[src/rtl/security_alert_sequencer.sv]
// Alert dispatch controller: entry delay for intrusions, ordered app/email/SMS
// notifications over req/ack with timeout and retry, latched alarm and re-arm hold-off.
module security_alert_sequencer #(
  parameter int ENTRY_DELAY = 8,
  parameter int ACK_TIMEOUT = 16,
  parameter int MAX_RETRIES = 2,
  parameter int HOLDOFF     = 4
) (
  input  logic       clk,
  input  logic       rst,
  input  logic       armed,
  input  logic       intruder_detected,
  input  logic       system_compromised,
  input  logic       user_clear,
  output logic       app_req,
  input  logic       app_ack,
  output logic       email_req,
  input  logic       email_ack,
  output logic       sms_req,
  input  logic       sms_ack,
  output logic       alarm_active,
  output logic [1:0] cause,
  output logic [2:0] fail_flags
);

  localparam int MAX_AB = (ENTRY_DELAY > ACK_TIMEOUT) ? ENTRY_DELAY : ACK_TIMEOUT;
  localparam int MAX_T  = (MAX_AB > HOLDOFF) ? MAX_AB : HOLDOFF;
  localparam int TW     = $clog2(MAX_T + 1);
  localparam int RW     = (MAX_RETRIES > 0) ? $clog2(MAX_RETRIES + 1) : 1;

  localparam logic [TW-1:0] ENTRY_LOAD = TW'(ENTRY_DELAY - 1);
  localparam logic [TW-1:0] ACK_LOAD   = TW'(ACK_TIMEOUT - 1);
  localparam logic [TW-1:0] HOLD_LOAD  = TW'(HOLDOFF - 1);
  localparam logic [RW-1:0] RETRY_MAX  = RW'(MAX_RETRIES);

  typedef enum logic [2:0] {
    S_IDLE, S_ENTRY, S_DISP_APP, S_DISP_EMAIL, S_DISP_SMS, S_GAP, S_LATCHED, S_HOLDOFF
  } state_e;

  state_e          state_q, state_d;
  logic [1:0]      chan_q, chan_d;
  logic [TW-1:0]   timer_q, timer_d;
  logic [RW-1:0]   retry_q, retry_d;
  logic [1:0]      cause_q, cause_d;
  logic [2:0]      fail_q, fail_d;
  logic            app_req_q, email_req_q, sms_req_q, alarm_q;
  logic            app_req_d, email_req_d, sms_req_d, alarm_d;

  logic            start, adv, ack_sel;
  logic [1:0]      start_cause, live_cause;

  function automatic state_e disp_of(input logic [1:0] ch);
    case (ch)
      2'd0:    return S_DISP_APP;
      2'd1:    return S_DISP_EMAIL;
      default: return S_DISP_SMS;
    endcase
  endfunction

  assign live_cause = {system_compromised, armed & intruder_detected};

  always_comb begin
    case (chan_q)
      2'd0:    ack_sel = app_ack;
      2'd1:    ack_sel = email_ack;
      default: ack_sel = sms_ack;
    endcase
  end

  // NOTE: every variable gets a default before the case so no path leaves one unassigned (no latches).
  always_comb begin
    state_d     = state_q;
    chan_d      = chan_q;
    timer_d     = (timer_q != '0) ? timer_q - 1'b1 : '0;
    retry_d     = retry_q;
    cause_d     = cause_q;
    fail_d      = fail_q;
    start       = 1'b0;
    adv         = 1'b0;
    start_cause = 2'b00;

    case (state_q)
      S_IDLE: begin
        if (system_compromised) begin
          start       = 1'b1;
          start_cause = {1'b1, armed & intruder_detected};
        end else if (armed && intruder_detected) begin
          state_d = S_ENTRY;
          timer_d = ENTRY_LOAD;
        end
      end
      S_ENTRY: begin
        // A compromise during the entry delay dispatches at once, armed or not.
        if (system_compromised) begin
          start       = 1'b1;
          start_cause = {1'b1, armed & intruder_detected};
        end else if (!armed) begin
          state_d = S_IDLE;
        end else if (timer_q == '0) begin
          start       = 1'b1;
          start_cause = 2'b01;
        end
      end
      S_DISP_APP, S_DISP_EMAIL, S_DISP_SMS: begin
        cause_d = cause_q | live_cause;
        if (ack_sel)                adv     = 1'b1;
        else if (timer_q == '0)     state_d = S_GAP;
      end
      S_GAP: begin
        cause_d = cause_q | live_cause;
        if (retry_q < RETRY_MAX) begin
          retry_d = retry_q + 1'b1;
          state_d = disp_of(chan_q);
          timer_d = ACK_LOAD;
        end else begin
          fail_d[chan_q] = 1'b1;
          adv            = 1'b1;
        end
      end
      S_LATCHED: begin
        cause_d = cause_q | live_cause;
        if (user_clear) begin
          state_d = S_HOLDOFF;
          cause_d = 2'b00;
          timer_d = HOLD_LOAD;
        end
      end
      S_HOLDOFF: begin
        if (timer_q == '0) state_d = S_IDLE;
      end
      default: state_d = S_IDLE;
    endcase

    if (start) begin
      state_d = S_DISP_APP;
      chan_d  = 2'd0;
      retry_d = '0;
      timer_d = ACK_LOAD;
      cause_d = start_cause;
      fail_d  = 3'b000;
    end

    if (adv) begin
      retry_d = '0;
      timer_d = ACK_LOAD;
      if (chan_q == 2'd2) begin
        state_d = S_LATCHED;
      end else begin
        chan_d  = chan_q + 2'd1;
        state_d = disp_of(chan_q + 2'd1);
      end
    end
  end

  // Outputs are registered from the next state so they change on the same edge as the state.
  always_comb begin
    app_req_d   = (state_d == S_DISP_APP);
    email_req_d = (state_d == S_DISP_EMAIL);
    sms_req_d   = (state_d == S_DISP_SMS);
    alarm_d     = (state_d == S_DISP_APP) || (state_d == S_DISP_EMAIL) ||
                  (state_d == S_DISP_SMS) || (state_d == S_GAP) || (state_d == S_LATCHED);
  end

  // NOTE: sequential state uses non-blocking assignments so every flop samples pre-edge values.
  always_ff @(posedge clk or posedge rst) begin
    if (rst) begin
      state_q     <= S_IDLE;
      chan_q      <= 2'd0;
      timer_q     <= '0;
      retry_q     <= '0;
      cause_q     <= 2'b00;
      fail_q      <= 3'b000;
      app_req_q   <= 1'b0;
      email_req_q <= 1'b0;
      sms_req_q   <= 1'b0;
      alarm_q     <= 1'b0;
    end else begin
      state_q     <= state_d;
      chan_q      <= chan_d;
      timer_q     <= timer_d;
      retry_q     <= retry_d;
      cause_q     <= cause_d;
      fail_q      <= fail_d;
      app_req_q   <= app_req_d;
      email_req_q <= email_req_d;
      sms_req_q   <= sms_req_d;
      alarm_q     <= alarm_d;
    end
  end

  assign app_req      = app_req_q;
  assign email_req    = email_req_q;
  assign sms_req      = sms_req_q;
  assign alarm_active = alarm_q;
  assign cause        = cause_q;
  assign fail_flags   = fail_q;

endmodule

[config.mk]
export PLATFORM = ihp-sg13g2
export DESIGN_NAME = security_alert_sequencer
export DESIGN_NICKNAME = d
export VERILOG_FILES = /design/src/rtl/security_alert_sequencer.sv
export SDC_FILE = /design/constraint.sdc
export NUM_CORES = 1
export LEC_CHECK = 0
export BUFFER_PORTS_ARGS = -buffer_cell sg13g2_buf_4
export CORE_AREA = 18 18 85 88
export CTS_BUF_LIST = sg13g2_buf_16
export CTS_CLUSTER_DIAMETER = 80
export DETAILED_ROUTE_END_ITERATION = 12
export DIE_AREA = 0 0 103 106
export GPL_TIMING_DRIVEN = 0
export PLACE_DENSITY = 0.74
export SLEW_MARGIN = 30
export SYNTH_ARGS = -nofsm -noshare
export SYNTH_HDL_FRONTEND = slang
export SYNTH_SLANG_ARGS = --single-unit
[constraint.sdc]
create_clock -name clk -period 1.9 [get_ports clk]
set_input_delay 0.38 -clock clk [delete_from_list [all_inputs] [get_ports clk]]
set_output_delay 0.38 -clock clk [all_outputs]
set_load 0.01 [all_outputs]
## Word-level counts from Yosys, hierarchy flattened

Index checks and enable logic that the tools add are counted.

- Bits in registers: 21
- Word-level logic and storage cells: 106
- Output and inout bits: 9

- $add $sub $neg: 3
- $lt $le $gt $ge: 3
- Multiplexer cells: 52
- Bitwise operators: 3
- Eq/ne operators: 16
- Reduce and logical (&&, ||, !) cells: 19

Operators by type and width:

| operator | number |
|---|---|
| $mux W3 | 15 |
| $mux W5 | 7 |
| $mux W2 | 11 |
| $eq A3 B3 Y1 const B | 7 |
| $pmux W3 S6 | 1 |
| $pmux W5 S3 | 1 |
| $eq A3 B2 Y1 const B | 4 |
| $pmux W3 S2 | 2 |
| $mux W1 | 9 |
| $reduce_bool A3 Y1 | 3 |
| $pmux W2 S2 | 2 |
| $pmux W1 S2 | 3 |
| $logic_not A5 Y1 | 1 |
| $reduce_bool A5 Y1 | 1 |
| $sub A5 B1 Y5 const B | 1 |
| $add A2 B1 Y2 const B | 2 |
| $eq A2 B1 Y1 const B | 2 |
| $logic_not A2 Y1 | 2 |
| $logic_or A1 B1 Y1 | 4 |
| $reduce_and A2 Y1 | 2 |
| $reduce_or A4 Y1 | 1 |
| $eq A3 B1 Y1 const B | 1 |
| $logic_not A3 Y1 | 1 |
| $lt A2 B3 Y1 const B | 1 |
| 11 further kinds | 12 |

## Logic depth before layout (Yosys ltp)

- Word-level depth: 12
- Gate-level depth with buffers: 8
- Depth with buffers taken out: 7

## Worst setup path after synthesis

OpenSTA, ideal clock, no wires.

- Kind: input to register
- Start point: in app_ack
- End point: reg cause_q[0] (netlist: cause[0])
- Stages: 7
- Buffers on the path: 0
- Data required time: 1.780 ns
- Slack: 0.430 ns
- Data arrival time: 1.350 ns
- Cells stage by stage: mux2_2 > o21ai_1 > nor3_2 > or3_2 > o21ai_1 > a221oi_1 > nand2b_1

RTL lines:

| what | RTL line | source |
|---|---|---|
| from (decl) | 16 | `input logic app_ack,` |
| to (signal assigned) | 182 | `cause_q <= cause_d;` |
| to (decl) | 44 | `logic [1:0] cause_q, cause_d;` |

## Worst setup path after layout

- Start point: reg state_q[0]
- End point: reg cause_q[0] (netlist: cause[0])

- Word-level cells in the longest chain between the ends: 4

Ends and longest elaborated chain:

| what | RTL line | source |
|---|---|---|
| from (decl) | 40 | `state_e state_q, state_d;` |
| from (signal assigned) | 178 | `state_q <= state_d;` |
| $eq A3 B3 Y1 or $eq A3 B2 Y1 (tied branches) | 82 | `case (state_q)` |
| $reduce_or A4 Y1 (no source line) | - |  |
| $pmux W2 S2 | 82 |  |
| $mux W2 | 134 | `if (start) begin` |

Parallel ways exist; a longest one is shown, timed or not.
A chain may end at the register's enable or synchronous reset.

==> flow_summary_export.csv <==
group,metric,value,unit
synthesis,syn_inst,139,
clocking,h-tree-depth,2,
setup_path,worst_r2r_path_depth,8,
floorplanning,initial_utilization,48.2,%
placement,dp_slack,0.160,ns
timing,rsz0062_at_grt,"false",
timing,fmax,613,MHz
cells_and_area,nNetsFinal,178,
setup_path,worstPathArrival,1.65,ns
power_and_ir_drop,leakage,132,nW
clocking,root_buffer,"buf_16",
setup_path,path_cells,"buf_1 -> buf_1 -> o21ai_1 -> nor4_2 -> or3_2 -> o21ai_1 -> a221oi_1 -> nand2b_1",
synthesis,synth_area_leader_cell,"dfrbpq_1",
power_and_ir_drop,vdd_drop_max,4.38,mV
cells_and_area,postLayoutCellArea,2720,sq um
drt,drt-total-wl,4100,um
setup_path,critical_path_class,"reg2reg",
timing,setup_viol,0,
setup_path,rrSetupSlack,0.27,ns
synthesis,syn-num-nets,148,
floorplanning,dieHeight,106,um
min_path,min_from,"fail_flags[1]$_DFFE_PP0P_",
cells_and_area,area_growth,24.4,%
drt,via_count,1108,
setup_path,r2r_start,"state_q[0]$_DFF_PP0_",
synthesis,synthFlopType,"dfrbpq_1",
drt,drtIter0Drc,116,
timing,setup_ws,0.269,ns
placement,dp_hpwl,3150,um
synthesis,ys_top_cells_by_area,"dfrbpq_1, o21ai_1, nor2_1",
placement,dpl-instance-area,2480,sq um
floorplanning,dieArea,10900,sq um
global_route,grt_pass1_vias,1113,
min_path,whs_path_depth,2,
drt,ant_nets,0,
global_route,grt_pass1_wl,6870,um
setup_path,slowest_delay,0.23,ns
clocking,tritoncts,"built",
synthesis,synth-seq-cells,21,
timing,slew_headroom,89.3,%
setup_path,crit_path_start_kind,"register",
synthesis,synth_cell_types,30,
setup_path,worst_r2r_endpoint,"cause[0]$_DFFE_PP0P_",
setup_path,cp_max_fo,8,
drt,wire_per_inst,24.1,um
cells_and_area,drive_gt1_share,18.2,%
timing,hold_viol_final,0,
drt,wl_metal2,2120,um
timing,tightest_slew,0.269,ns
timing,period_share,85.8,%
min_path,holdPathEnd,"fail_flags[1]$_DFFE_PP0P_",
timing,min_period,1.63,ns
setup_path,crit_path_top_delay_cell,"dfrbpq_1",
cells_and_area,n_antenna_cell,0,
synthesis,netlist_area,2190,sq um
clocking,clk_latency,0.14,ns
clocking,cts_buffers,5,
flow_run,maxCapViolCount,0,
timing,drv_fanout,0,
drt,post-route-drc-count,0,
drt,metal4_length,275,um
global_route,grt_max_degree,9,
setup_path,end_kind,"register",
clocking,cts_max_path_buffers,2,
drt,drtPass1Iterations,4,
timing,tns,0,ns
drt,vias_per_cell,6.52,
floorplanning,num_tap_cells,0,
status,status,"complete, no violations",
clocking,ctsHoldBuffers,0,
timing,whs,0.282,ns
placement,place.gp.congestion,0.502,
global_route,grt_usage,5.91,%
min_path,worstHoldPathType,"reg2reg",
drt,wl_metal3,1700,um
setup_path,cp.required,1.92,ns
floorplanning,io_pins,18,
power_and_ir_drop,p_total,0.00216,W
global_route,grt_overflow_total,0,
synthesis,synth_top_area_share,47.0,%
clocking,postCtsSetupBuffers,0,
clocking,path_clk_slew,0.02,ns
global_route,antenna_found_initial,0,
clocking,cts_resized,0,
synthesis,seq_area_frac_synth,47.0,%
timing,drv_slew,0,
synthesis,ys_warn_count,1,
timing,fin_skew,0.00355,ns
synthesis,syn_area_per_cell,15.7,sq um
power_and_ir_drop,p_per_area,794,nW/um^2
clocking,clkSinkCount,21,
placement,numPortBuffers,17,
floorplanning,die_w,103,um
floorplanning,core_area,4540,sq um
floorplanning,rows,18,
-- layout by cell type, fill, tap and decap left out, types with 2 or more instances in the layout --
master     n
dfrbpq_1  21
buf_4     20
o21ai_1   20
nor2_1    17
inv_1     10
nor2b_1   10
buf_1      8
a21oi_1    8
nor3_1     8
nand2_1    6
a221oi_1   5
buf_16     5
and2_1     4
nand3_1    3
nand3b_1   3
nand2b_1   3
mux2_2     2
nor4_1     2
mux2_1     2
and3_1     2
-- worst max path at each step --
stage | start | to | slack, ns | depth (start not counted)
6_report | state_q[0]$_DFF_PP0_ | cause[0]$_DFFE_PP0P_ | 0.27 | 8
5_1_grt | chan_q[0]$_DFF_PP0_ | cause[0]$_DFFE_PP0P_ | 0.13 | 7
4_1_cts | state_q[0]$_DFF_PP0_ | cause[0]$_DFFE_PP0P_ | 0.27 | 8
3_5_place_dp | app_ack | cause[0]$_DFFE_PP0P_ | 0.16 | 8
3_3_place_gp | app_ack | cause[0]$_DFFE_PP0P_ | 0.22 | 8
2_1_floorplan | app_ack | cause[0]$_DFFE_PP0P_ | 0.43 | 7
-- cell usage after synthesis, types with 2 or more instances --
cell type	n
mux2_2	2
and2_1	4
nand3_1	3
nand3b_1	3
and3_1	2
nor4_1	2
nor2_1	17
buf_4	3
buf_1	2
dfrbpq_1	21
nand2b_1	3
mux2_1	2
inv_1	7
nand2_1	6
nor3_1	8
o21ai_1	20
nor2b_1	10
a21oi_1	8
a221oi_1	5
-- report_power, final --
group	internal (W)	switching (W)
registers	0.000853	0.0000884
clock network	0.000387	0.000144
logic	0.000323	0.000366
-- metrics by stage --
stage / utilization (%) / instances
after detailed placement: 54.6 / 162
after CTS: 60.0 / 170
final: 60.0 / 170
after global routing: 60.0 / 170
after floorplan: - / 139
after global placement: 53.6 / 156
-- logic make-up (layout without fill, tap and decap cells) --
group,count (synthesis),after routing,share of synthesized area [%]
AND/OR/NAND/NOR,65,65,27.8
AO/OA/AOI/OAI,35,35,16.0
multiplexers,4,4,3.48
buffers and inverters,12,43,4.39
XOR/XNOR,2,2,1.33
flip-flops,21,21,47.0
-- final cells by class --
| class | instances | area [sq um] |
|---|---|---|
| multi-input combinational | 106 | 1060 |
| fill | 244 | 1820 |
| inverter | 7 | 38.1 |
| timing repair buffer | 23 | 290 |
| sequential | 21 | 1030 |
| clock buffer | 5 | 227 |
| clock inverter | 3 | 16.3 |
| buffer | 5 | 58.1 |
-- flip-flops by register name, indices dropped and copies added (netlist names) --
signal	count
alarm_active	1
app_req	1
cause	2
chan_q	2
email_req	1
fail_flags	3
retry_q	2
sms_req	1
state_q	3
timer_q	5
-- routing by layer --
metal | GRT usage (%) | vias to the layer above | part of all wire (%)
Metal1 | - | 566 | -
Metal2 | 14.9 | 499 | 52
Metal3 | 8.97 | 43 | 41
Metal4 | 0.840 | 0 | 6.7
Metal5 | 0 | - | 0
-- critical path, delay by kind of cell, from the launching register on --
kind / cells / cell delay, ns
AOI/OAI and AO/OA: 3 / 0.47
buffers and inverters: 2 / 0.29
DFF: 1 / 0.23
and+or+nand+nor: 3 / 0.52
Power figures use the tool's default switching activity.
